### config.mk
export PLATFORM = ihp-sg13g2
export DESIGN_NAME = cdr_phase_ctl
export DESIGN_NICKNAME = d
export VERILOG_FILES = /design/src/rtl/cdr_pkg.sv /design/src/rtl/cdr_vote_dec.sv /design/src/rtl/cdr_phase_ctl.sv
export SDC_FILE = /design/constraint.sdc
export NUM_CORES = 1
export LEC_CHECK = 0
export BUFFER_PORTS_ARGS = -buffer_cell sg13g2_buf_1
export CAP_MARGIN = 10
export CORE_UTILIZATION = 47
export DETAILED_ROUTE_END_ITERATION = 8
export HOLD_SLACK_MARGIN = 0.08
export PLACE_DENSITY = 0.65
export RECOVER_POWER = 50
export SLEW_MARGIN = 10
export SYNTH_ARGS = -nofsm -noshare
export SYNTH_HDL_FRONTEND = slang
export SYNTH_SLANG_ARGS = --single-unit
### constraint.sdc
create_clock -name clk -period 3.4 [get_ports clk]
set_input_delay 0.51 -clock clk [delete_from_list [all_inputs] [get_ports clk]]
set_output_delay 0.51 -clock clk [all_outputs]
set_load 0.05 [all_outputs]
### src/rtl/cdr_pkg.sv
// Shared CDR types and arithmetic helpers (sign, symmetric saturation).
// Pure definitions; no latency, no backpressure.
package cdr_pkg;

   localparam int NBIT = 6;
   localparam int NSEL = 2;

   typedef enum logic {ACQ, TRACK} cdr_state_t;
   typedef logic [NBIT+NSEL-1:0] phase_t;

   function automatic int sgn(input int v);
      if (v > 0) return 1;
      if (v < 0) return -1;
      return 0;
   endfunction

   function automatic int sat(input int v, input int lim);
      if (v > lim) return lim;
      if (v < -lim) return -lim;
      return v;
   endfunction

endpackage

### src/rtl/cdr_vote_dec.sv
// Sums DEC early/late votes and strobes dec with d = sign(sum) on the DEC-th counted vote.
// Decision is combinational with the last vote; no backpressure, freeze holds the partial sum.
module cdr_vote_dec
   import cdr_pkg::*;
#(
   parameter int DEC = 4
) (
   input  logic              clk,
   input  logic              rstn,
   input  logic              vld,
   input  logic              up,
   input  logic              dn,
   input  logic              freeze,
   output logic              dec,
   output logic signed [1:0] d
);

   localparam int CW = (DEC > 1) ? $clog2(DEC) : 1;
   localparam int SW = $clog2(DEC + 1) + 1;

   logic [CW-1:0]        cnt;
   logic signed [SW-1:0] sum;
   logic signed [SW-1:0] sum_nxt;
   logic signed [1:0]    e;
   logic                 cnt_en;

   always_comb begin
      cnt_en  = vld & ~freeze;
      e       = 2'sb00;
      if (up & ~dn)
         e = 2'sb01;
      else if (dn & ~up)
         e = 2'sb11;
      sum_nxt = sum + SW'(e);
      dec     = cnt_en && (cnt == CW'(DEC - 1));
      d       = 2'(sgn(int'(sum_nxt)));
   end

   always_ff @(posedge clk) begin
      if (!rstn) begin
         cnt <= '0;
         sum <= '0;
      end else if (cnt_en) begin
         if (dec) begin
            cnt <= '0;
            sum <= '0;
         end else begin
            cnt <= cnt + 1'b1;
            sum <= sum_nxt;
         end
      end
   end

endmodule

### src/rtl/cdr_phase_ctl.sv
// CDR loop filter: PI phase accumulator with ACQ->TRACK gain sequencing; ctl/sel/upd 1 cycle after the deciding vote.
// No backpressure: every vote is consumed; freeze holds all state and forces upd low.
module cdr_phase_ctl
   import cdr_pkg::*;
#(
   parameter int Nbit     = NBIT,
   parameter int Nsel     = NSEL,
   parameter int Nint     = 12,
   parameter int DEC      = 4,
   parameter int KP_ACQ   = 4,
   parameter int KP_TRK   = 1,
   parameter int KI_SHIFT = 4,
   parameter int ACQ_LEN  = 16,
   parameter int INIT     = 0
) (
   input  logic            clk,
   input  logic            rstn,
   input  logic            vld,
   input  logic            up,
   input  logic            dn,
   input  logic            freeze,
   output logic [Nbit-1:0] ctl,
   output logic [Nsel-1:0] sel,
   output logic            upd,
   output logic            locked
);

   localparam int PW   = Nbit + Nsel;
   localparam int KPW  = $clog2(KP_ACQ) + 2;
   localparam int IPW  = Nint - KI_SHIFT + 1;
   localparam int STW  = (KPW > IPW) ? KPW : IPW;
   localparam int IMAX = 2**(Nint - 1) - 1;
   localparam int ACW  = $clog2(ACQ_LEN + 1);

   cdr_state_t           state, state_nxt;
   logic signed [Nint-1:0] integ, integ_nxt;
   logic [PW-1:0]        phase, phase_nxt;
   logic [ACW-1:0]       acq_cnt, acq_cnt_nxt;
   logic signed [STW-1:0] step;
   logic                 upd_nxt;
   logic                 dec;
   logic signed [1:0]    d;
   int                   integ_sum;
   int                   step_i;

   cdr_vote_dec #(.DEC(DEC)) u_vote (
      .clk    (clk),
      .rstn   (rstn),
      .vld    (vld),
      .up     (up),
      .dn     (dn),
      .freeze (freeze),
      .dec    (dec),
      .d      (d)
   );

   always_comb begin
      state_nxt   = state;
      integ_nxt   = integ;
      acq_cnt_nxt = acq_cnt;
      integ_sum   = int'(integ);
      step_i      = 0;
      if (dec) begin
         if (state == ACQ) begin
            step_i      = int'(d) * KP_ACQ;
            acq_cnt_nxt = acq_cnt + 1'b1;
            // Ties still count toward the acquisition window.
            if (acq_cnt == ACW'(ACQ_LEN - 1))
               state_nxt = TRACK;
         end else begin
            integ_sum = sat(int'(integ) + int'(d), IMAX);
            integ_nxt = Nint'(integ_sum);
            step_i    = int'(d) * KP_TRK + (integ_sum >>> KI_SHIFT);
         end
      end
      step      = STW'(step_i);
      phase_nxt = phase + PW'(step);
      upd_nxt   = (step != '0);
   end

   always_ff @(posedge clk) begin
      if (!rstn) begin
         state   <= ACQ;
         integ   <= '0;
         phase   <= PW'(INIT);
         acq_cnt <= '0;
         upd     <= 1'b0;
      end else begin
         state   <= state_nxt;
         integ   <= integ_nxt;
         phase   <= phase_nxt;
         acq_cnt <= acq_cnt_nxt;
         upd     <= upd_nxt;
      end
   end

   assign ctl    = phase[Nbit-1:0];
   assign sel    = phase[PW-1:Nbit];
   assign locked = (state == TRACK);

endmodule
==> flow_summary.toml, run 1 <==
[setup_path]
rr_startpoint = "u_vote.sum[0]"
required_ns = 3.51
r2r-end = "phase[7]"
crit_type = "primary input to flop"
setup.reg_to_reg.worst_slack_ns = 0.40
worst_setup_path_start_kind = "primary input"
critical_path.max_fanout = 8
startpoint_of_the_most_critical_setup_path = "dn"
end_kind = "flop"
critPathArrivalTime_ns = 3.15
worst_setup_path_endpoint = "phase[6]"
r2r.worst_path.cells = 16

[cts]
count_of_clock_tree_sinks = 33
cts_tree = "built"
h-tree-depth = 3
insertion_delay_ns = 0.23
cts_inserted_buffers = 9
ctsRootBufferMaster = "buf_4"
cts_hold_buf = 0
cts.path.max_buffers = 2
clkSlewWorstSetupHoldPaths_ns = 0.05
post-cts-setup-buffers = 0
post_cts_resized = 0

[placed_design]
hpwl_um = 9861
port_buffers = 15
routabilityCongestion = 0.4735
numPlacedInstances = 540

[worst_hold_path]
worst_hold_path_type = "flop to flop"

[drt]
ant_nets = 0
initialDrtViolationCount = 343
drt-total-wl_um = 12770
total_drc_errors_in_the_routed_layout = 0
wl_per_cell_um = 22.97
detailroute.wirelength.metal3_um = 5662
dr_wl_metal4_um = 775
wire_length_on_metal2_um = 6308
vias = 3646
drt_first_pass_iters = 4
drt-vias-per-instance = 6.558

[sta]
timing.slew.headroom_pct = 86.95
fmax_ghz = 0.3284
report.final.slew_viol_count = 0
post_route_setup_tns_ns = 0
timing.hold.ws_ns = 0.3300
fin_crit_ns = 3.045
drv_fanout = 0
worst-slew-pin-transition_ns = 0.3271
final-hold-violation-count = 0
min_period_over_period_pct = 89.56
rsz0062_at_grt = "no"
clock-skew-final_ns = 0.006717
finalSetupViolations = 0

[global_routing]
grt_overflow_total = 0
first_global_vias = 3595
track_usage_pct = 8.113
largest_net_degree_at_the_start_of_global_routing = 9
grt_pass1_wl_um = 21270
initial_antenna_violation_count = 0

[finish]
num-fill-cells = 827
ant_diodes = 0
post-route-util_pct = 50.76
number_of_cells_in_the_finished_layout_apart_from_fillers = 556
finish.net_count = 557
most_used_cells_in_the_layout_excluding_fill_and_tap_cells = "buf_1 (64), nor2_1 (62), nand2_1 (40)"
layout-area-overhead-vs-synth_pct = 5.029
layout_commonest_cell = "buf_1"
drive_above_1_share_pct = 4.317

[pwr]
power.combinational.fraction_pct = 16.0
switching_fraction_pct = 23.08
power_frac_seq_pct = 59.7
report.power.total_uw = 888.4
net_switching_component_of_the_power_uw = 205.0
internal_power_uw = 682.9
power_density_mw_per_mm2 = 134.0
leakage_uw = 0.4138
max-vdd-ir-drop_uv = 2111
clockPowerShare_pct = 24.3

[yosys]
synth_top_area_share_pct = 25.61
yosysUniqueCellTypes = 38
synth_seq_area_share_pct = 25.61
per_instance_average_area_after_synthesis_um2 = 12.86
yosys_register_bits = 33
synthesis.instances = 491
yosys_warnings = 1
post-synth-top-area-cell = "dfrbpq_1"
biggest_area_contributors_in_the_synthesized_netlist = "dfrbpq_1 (26%), nor2_1 (7.1%), a221oi_1 (5.3%)"
synth_area_mm2 = 0.006314
synth-main-ff-cell = "dfrbpq_1"

[job]
max-cap-violations = 0

[floorplanning]
initial_core_util_pct = 48.33
row_count = 30
die_width_um = 150.9
design.die.area_mm2 = 0.02277
tap_cells = 0
fp.dieH_um = 150.9
io_pins = 16
placeableCoreArea_mm2 = 0.01306

[run_status]
outcome = "completed"
[power by group through the flow]
stage	Clock, µW	Sequential (µW)	Combinational (µW)
floorplan	0	536	122
global placement	0	537	136
detailed placement	0	537	138
CTS	222	530	139
global route	238	530	158
finish	216	530	142
[synthesized netlist by cell type, types with 17 or more instances]
cell,n
o21ai_1,36
nand2_1,40
a221oi_1,23
inv_1,17
nand3_1,29
dfrbpq_1,33
a21oi_1,24
xnor2_1,19
nor2_1,62
and2_1,17
buf_1,23
[kinds of logic after synthesis]
family / synth area share (%)
buf+inv: 10.14
flops: 25.61
mux: 2.874
compound gates: 19.30
xor+xnor: 6.207
other cells: 0.1150
simple gates: 35.75
[routing by layer]
layer,part of all wire [%],vias to the layer above,track usage [%]
Metal1,-,1856,-
Metal2,49,1633,20.55
Metal3,44,155,12.77
Metal4,6.1,2,0
Metal5,0.19,-,0
[area by class of cell]
class / count / area, µm² / area share, %
multi-input combinational: 393 / 4050 / 61.07
tie: 33 / 239.5 / 3.611
clock inverter: 7 / 38.10 / 0.5746
inverter: 17 / 92.53 / 1.395
sequential: 33 / 1617 / 24.38
clock buffer: 9 / 130.6 / 1.970
timing repair buffer: 64 / 464.5 / 7.004
[flip-flops by register name, indices dropped and copies added (netlist names)]
signal / cells
u_vote.cnt: 2
phase: 8
upd: 1
locked: 1
acq_cnt: 5
u_vote.sum: 4
integ: 12
[critical path: stages]
cell	delay (ns)
buf_1	0.10
nand2b_1	0.13
nor4_1	0.26
or4_1	0.25
nand4_1	0.16
a221oi_1	0.18
buf_1	0.18
buf_1	0.19
nor3_1	0.09
a21o_1	0.12
a221oi_1	0.13
a221oi_1	0.14
nor4_1	0.23
nor4_2	0.08
a221oi_1	0.18
o21ai_1	0.13
a21oi_2	0.08
[worst min-delay path by stage]
stage                     slack (ns)         end        from  cells after the start
after floorplan                 0.30  acq_cnt[4]  acq_cnt[4]                      2
after global placement          0.32  acq_cnt[4]  acq_cnt[4]                      2
after detailed placement        0.32  acq_cnt[4]  acq_cnt[4]                      2
after CTS                       0.34  acq_cnt[4]  acq_cnt[4]                      2
after global routing            0.35  acq_cnt[4]  acq_cnt[4]                      2
final                           0.33  acq_cnt[4]  acq_cnt[4]                      2
[per-stage QoR]
step                      worst slack (ns)  instance area (µm²)
after floorplan                     0.5441                 6546
after global placement              0.1896                 6463
after detailed placement            0.1525                 6463
after CTS                           0.4037                 6632
after global routing                0.1011                 6632
final                               0.3550                 6632
No activity file was read; power rests on OpenSTA's default activity.
==> run 2, diff against run 1 <==
Settings changed: CTS_CLUSTER_DIAMETER set to 200, MAX_ROUTING_LAYER set to Metal4.
==> run 2 against run 1 <==
  * Design area is the same
  * Clock skew is 0.00078 ns higher
  * Core utilization is the same
  * Cell count stayed put
  * Setup slack got worse by 0.0052 ns
  * Routed wire length shrank 0.16%
  * Via count fell by 0.41%
  * Non-clock buffer count stayed put
==> flow_summary.toml, run 2 (synthesis results as in run 1) <==
[cts]
post_cts_resized = 0
count_of_clock_tree_sinks = 33
insertion_delay_ns = 0.23
clkSlewWorstSetupHoldPaths_ns = 0.05
ctsRootBufferMaster = "buf_4"
cts_inserted_buffers = 9
cts.path.max_buffers = 2
h-tree-depth = 3
post-cts-setup-buffers = 0
cts_tree = "built"
cts_hold_buf = 0

[pwr]
leakage_uw = 0.4138
net_switching_component_of_the_power_uw = 204.8
power_density_mw_per_mm2 = 133.9
internal_power_uw = 682.9
power.combinational.fraction_pct = 16.0
switching_fraction_pct = 23.06
clockPowerShare_pct = 24.3
power_frac_seq_pct = 59.7
max-vdd-ir-drop_uv = 2105
report.power.total_uw = 888.2

[finish]
largest_register_ff_count = 12
drive_above_1_share_pct = 4.317
reg_top3 = "integ: 12 flops, phase: 8 flops, acq_cnt: 5 flops"
largest-register = "integ"
area_of_the_multi_input_gates_mm2 = 0.004050
sequential_cell_area_mm2 = 0.001617
layout-area-overhead-vs-synth_pct = 5.029
layout_commonest_cell = "buf_1"
finish.net_count = 557
ant_diodes = 0
num-fill-cells = 827
most_used_cells_in_the_layout_excluding_fill_and_tap_cells = "buf_1 (64), nor2_1 (62), nand2_1 (40)"
finalInstanceArea_mm2 = 0.006632
number_of_cells_in_the_finished_layout_apart_from_fillers = 556

[placed_design]
numPlacedInstances = 540
placed_area_mm2 = 0.006463
hpwl_um = 9861
routabilityCongestion = 0.5823
port_buffers = 15
dp_worst_setup_slack_ns = 0.1525

[setup_path]
required_ns = 3.52
r2r.worst_path.cells = 16
crit_type = "primary input to flop"
end_kind = "flop"
worst_setup_path_start_kind = "primary input"
critical_path.max_fanout = 8
critPathArrivalTime_ns = 3.17

[sta]
fin_ws_ns = 0.3498
post_route_setup_tns_ns = 0
min_period_over_period_pct = 89.71
timing.slew.headroom_pct = 86.38
fmax_ghz = 0.3278
worst-slew-pin-transition_ns = 0.3416
rsz0062_at_grt = "no"
clock-skew-final_ns = 0.007499
drv_fanout = 0
fin_crit_ns = 3.050
report.final.slew_viol_count = 0
finalSetupViolations = 0
final-hold-violation-count = 0

[floorplanning]
design.die.area_mm2 = 0.02277
fp.dieH_um = 150.9
tap_cells = 0
io_pins = 16
die_width_um = 150.9
row_count = 30
initial_core_util_pct = 48.33
placeableCoreArea_mm2 = 0.01306

[drt]
ant_nets = 0
drt-vias-per-instance = 6.531
drt-total-wl_um = 12750
initialDrtViolationCount = 304
drt_first_pass_iters = 4
vias = 3631
total_drc_errors_in_the_routed_layout = 0
wl_per_cell_um = 22.93

[global_routing]
track_usage_pct = 11.27
grt_pass1_wl_um = 21330
largest_net_degree_at_the_start_of_global_routing = 9
grt_overflow_total = 0
first_global_vias = 3621
initial_antenna_violation_count = 0

[job]
max-cap-violations = 0

[run_status]
outcome = "completed"

[worst_hold_path]
worst_hold_path_type = "flop to flop"
hold_path_depth = 2
==> run 2: cell type report <==
type | count | share of cell area (%)
multi-input combinational | 393 | 61.07
sequential | 33 | 24.38
timing repair buffer | 64 | 7.004
tie | 33 | 3.611
clock buffer | 9 | 1.970
inverter | 17 | 1.395
clock inverter | 7 | 0.5746
==> run 2: final timing paths <==
path,startpoint,end,slack [ns]
max,dn,phase[7],0.35
min,acq_cnt[4],acq_cnt[4],0.33
max reg2reg,u_vote.sum[0],phase[7],0.40
min reg2reg,acq_cnt[4],acq_cnt[4],0.33
==> run 2: power groups by stage <==
stage	sequential [µW]	combinational, µW	clock (µW)
2_1_floorplan	536	122	0
3_3_place_gp	537	136	0
3_5_place_dp	537	138	0
4_1_cts	530	139	222
5_1_grt	530	158	238
6_report	530	142	216
==> run 2: stage by stage <==
stage          util, %  hold slack (ns)
6_report         50.76           0.3299
2_1_floorplan        -           0.2992
3_3_place_gp     49.47           0.3150
4_1_cts          50.76           0.3361
3_5_place_dp     49.47           0.3217
5_1_grt          50.76           0.3531
==> run 2: layer usage <==
metal,global-route usage (%),up-vias,wire length (µm)
Metal2,20.55,1615,6037
Metal4,0,0,1050
Metal3,12.82,161,5661
Metal1,-,1855,-
Metal5,-,-,0
==> run 2: critical path: stages <==
cell and delay, ns:
buf_1 0.11, xor2_1 0.14, nor4_2 0.23, or4_1 0.24, buf_1 0.16, nand4_1 0.27
mux2_1 0.19, o21ai_1 0.09, nand4_1 0.18, and2_1 0.22, and4_1 0.14, nor4_2 0.27
a21oi_2 0.13, o21ai_1 0.13, and2_1 0.11, o21ai_1 0.06
==> run 3, diff against run 2 <==
Settings changed: ABC_AREA set to 1, PLACE_DENSITY 0.65 to 0.66.
==> run 3 against run 2 <==
  * Critical path depth grew 27
  * Via count is 24% lower
  * Core utilization up 16 points
  * Synthesized area decreased by 28%
  * Clock skew is 0.0048 ns higher
  * Critical endpoint unchanged
  * Sequential power about the same
  * Design area decreased by 6.8%
  * Synthesized cell count shrank 27%
  * Register-to-register slack lost 0.63 ns
  * Maximum frequency fell by 20%
  * The flow now finishes with violations (negative setup slack)
  * First-iteration DRC count decreased by 36%
==> flow_summary.toml, run 3 <==
[sta]
drv_fanout = 0
timing.slew.headroom_pct = 90.95
min_period_over_period_pct = 112.4
worst-slew-pin-transition_ns = 0.2270
fin_ws_ns = -0.4221
report.final.slew_viol_count = 0
fmax_ghz = 0.2616
rsz0062_at_grt = "yes"
clock-skew-final_ns = 0.01231
fin_crit_ns = 3.822
final-hold-violation-count = 0
finalSetupViolations = 7

[yosys]
synth_common_cells = "nand2_1 (73), inv_1 (37), nand2_2 (35)"
synth_seq_area_share_pct = 35.41
per_instance_average_area_after_synthesis_um2 = 12.72
yosys_register_bits = 33
synth_top_area_share_pct = 35.41
post-synth-top-area-cell = "dfrbpq_1"
biggest_area_contributors_in_the_synthesized_netlist = "dfrbpq_1 (35%), nand2_1 (12%), nand2_2 (8.3%)"
synth_area_mm2 = 0.004565
synth-main-ff-cell = "dfrbpq_1"
yosys_warnings = 1
synthesis.instances = 359
yosysUniqueCellTypes = 31
yosys.cell_count.top_type = "nand2_1"

[finish]
layout_commonest_cell = "buf_1"
finalInstanceArea_mm2 = 0.006183
num-fill-cells = 530
most_used_cells_in_the_layout_excluding_fill_and_tap_cells = "buf_1 (148), nand2_1 (64), nand2_2 (44)"
area_of_the_multi_input_gates_mm2 = 0.002732
layout-area-overhead-vs-synth_pct = 35.45
largest_register_ff_count = 12
finish.net_count = 556
reg_top3 = "integ: 12 flops, phase: 8 flops, acq_cnt: 5 flops"
drive_above_1_share_pct = 15.68
largest-register = "integ"
sequential_cell_area_mm2 = 0.001617
ant_diodes = 0

[floorplanning]
fp.dieH_um = 133.6
io_pins = 16
row_count = 25
die_width_um = 133.6
placeableCoreArea_mm2 = 0.009253
design.die.area_mm2 = 0.01784
initial_core_util_pct = 49.33
tap_cells = 0

[cts]
ctsRootBufferMaster = "buf_4"
count_of_clock_tree_sinks = 33
cts_inserted_buffers = 9
cts.path.max_buffers = 2
cts_hold_buf = 0
clkSlewWorstSetupHoldPaths_ns = 0.04
h-tree-depth = 3
cts_tree = "built"
insertion_delay_ns = 0.24

[setup_path]
required_ns = 3.52
critPathArrivalTime_ns = 3.94
critPathSlowestCell = "or4_1"
critical_path.max_fanout = 7
end_kind = "flop"
crit_type = "primary input to flop"
cpPeakStageDelay_ns = 0.22
crit_top_cell = "nand2_2"
worst_setup_path_start_kind = "primary input"

[drt]
drt-total-wl_um = 8976
wire_length_on_metal2_um = 4895
drt-vias-per-instance = 4.966
vias = 2756
ant_nets = 0
dr_wl_metal4_um = 520
initialDrtViolationCount = 195
detailroute.wirelength.metal3_um = 3561
wl_per_cell_um = 16.17
drt_first_pass_iters = 4
total_drc_errors_in_the_routed_layout = 0

[global_routing]
largest_net_degree_at_the_start_of_global_routing = 9
track_usage_pct = 10.24
first_global_vias = 2697
grt_pass1_wl_um = 15020
initial_antenna_violation_count = 0
grt_overflow_total = 0

[run_status]
outcome = "complete, but fails checks"
failed_checks = "negative setup slack"

[pwr]
power_density_mw_per_mm2 = 145.8
max-vdd-ir-drop_uv = 1683
leakage_uw = 0.2147
report.power.total_uw = 901.8

[placed_design]
routabilityCongestion = 0.5809
hpwl_um = 6695
port_buffers = 15
placed_area_mm2 = 0.005657

[job]
max-cap-violations = 0

[worst_hold_path]
worst_hold_path_type = "flop to flop"
==> run 3: changes by cell type after synthesis, moves of 12 or more <==
cell / previous run / this run
a22oi_1: 13 / 1
buf_2: 16 / 4
o21ai_1: 36 / 19
nand2_1: 40 / 73
buf_1: 23 / 3
nand2_2: 1 / 35
a221oi_1: 23 / 4
nor2_1: 62 / 19
and2_1: 17 / 2
inv_1: 17 / 37
==> run 3: timing repair <==
item | in CTS | in global routing
setup buffers | 32 | 11
endpoints found under the setup margin | 7 | 9
gates resized for setup | 15 | 12
pin swaps | 20 | 16
==> run 3: per-layer routing <==
layer / vias to the layer above / share of wire [%] / track usage (%)
Metal1: 1534 / - / -
Metal5: - / 0 / -
Metal3: 93 / 40 / 10.65
Metal4: 0 / 5.8 / 0.07909
Metal2: 1129 / 55 / 19.85
==> run 3: worst max-delay path: cells and delay by family <==
family                 cells  cell delay, ns
XOR/XNOR                   1            0.11
AO/OA/AOI/OAI              7            0.69
buffers and inverters      6            0.43
AND/OR/NAND/NOR           29            2.22
==> run 3: power breakdown <==
group	total, µW	internal [µW]	switching (µW)
sequential	530	528	1.52
combinational	159	70.8	88.6
clock	213	103	109
total	902	702	199
==> run 3: final timing paths <==
check	startpoint	end	slack (ns)	cells after the start
min reg2reg	u_vote.cnt[0]	u_vote.cnt[0]	0.32	2
min	u_vote.cnt[0]	u_vote.cnt[0]	0.32	2
max reg2reg	u_vote.sum[0]	phase[7]	-0.23	41
max	dn	phase[7]	-0.42	43
==> run 3: kinds of logic after synthesis <==
family / share of synthesized area (%)
and+or+nand+nor: 39.15
AOI/OAI and AO/OA: 11.01
other: 0.1590
DFF: 35.41
buffers and inverters: 6.320
xor gates and xnor gates: 7.949
==> run 3: stage by stage <==
stage | setup WS, ns | util (%) | TNS (ns) | hold slack (ns) | instances
global route | -0.7779 | 66.82 | -3.940 | 0.3363 | 555
detailed placement | -0.6986 | 61.14 | -3.270 | 0.3075 | 508
global placement | -0.5719 | 61.14 | -2.352 | 0.2992 | 508
CTS | -0.3326 | 66.12 | -1.251 | 0.3184 | 554
floorplan | -0.1685 | - | -0.2674 | 0.2843 | 391
finish | -0.4221 | 66.82 | -1.584 | 0.3211 | 555
==> run 3: layout make-up <==
| cell class | instances | area share [%] |
|---|---|---|
| Inverter | 39 | 3.697 |
| Clock buffer | 9 | 2.113 |
| Multi-Input combinational cell | 278 | 44.19 |
| Tie cell | 33 | 3.873 |
| Sequential cell | 33 | 26.14 |
| Timing Repair Buffer | 156 | 19.37 |
| Clock inverter | 7 | 0.6162 |
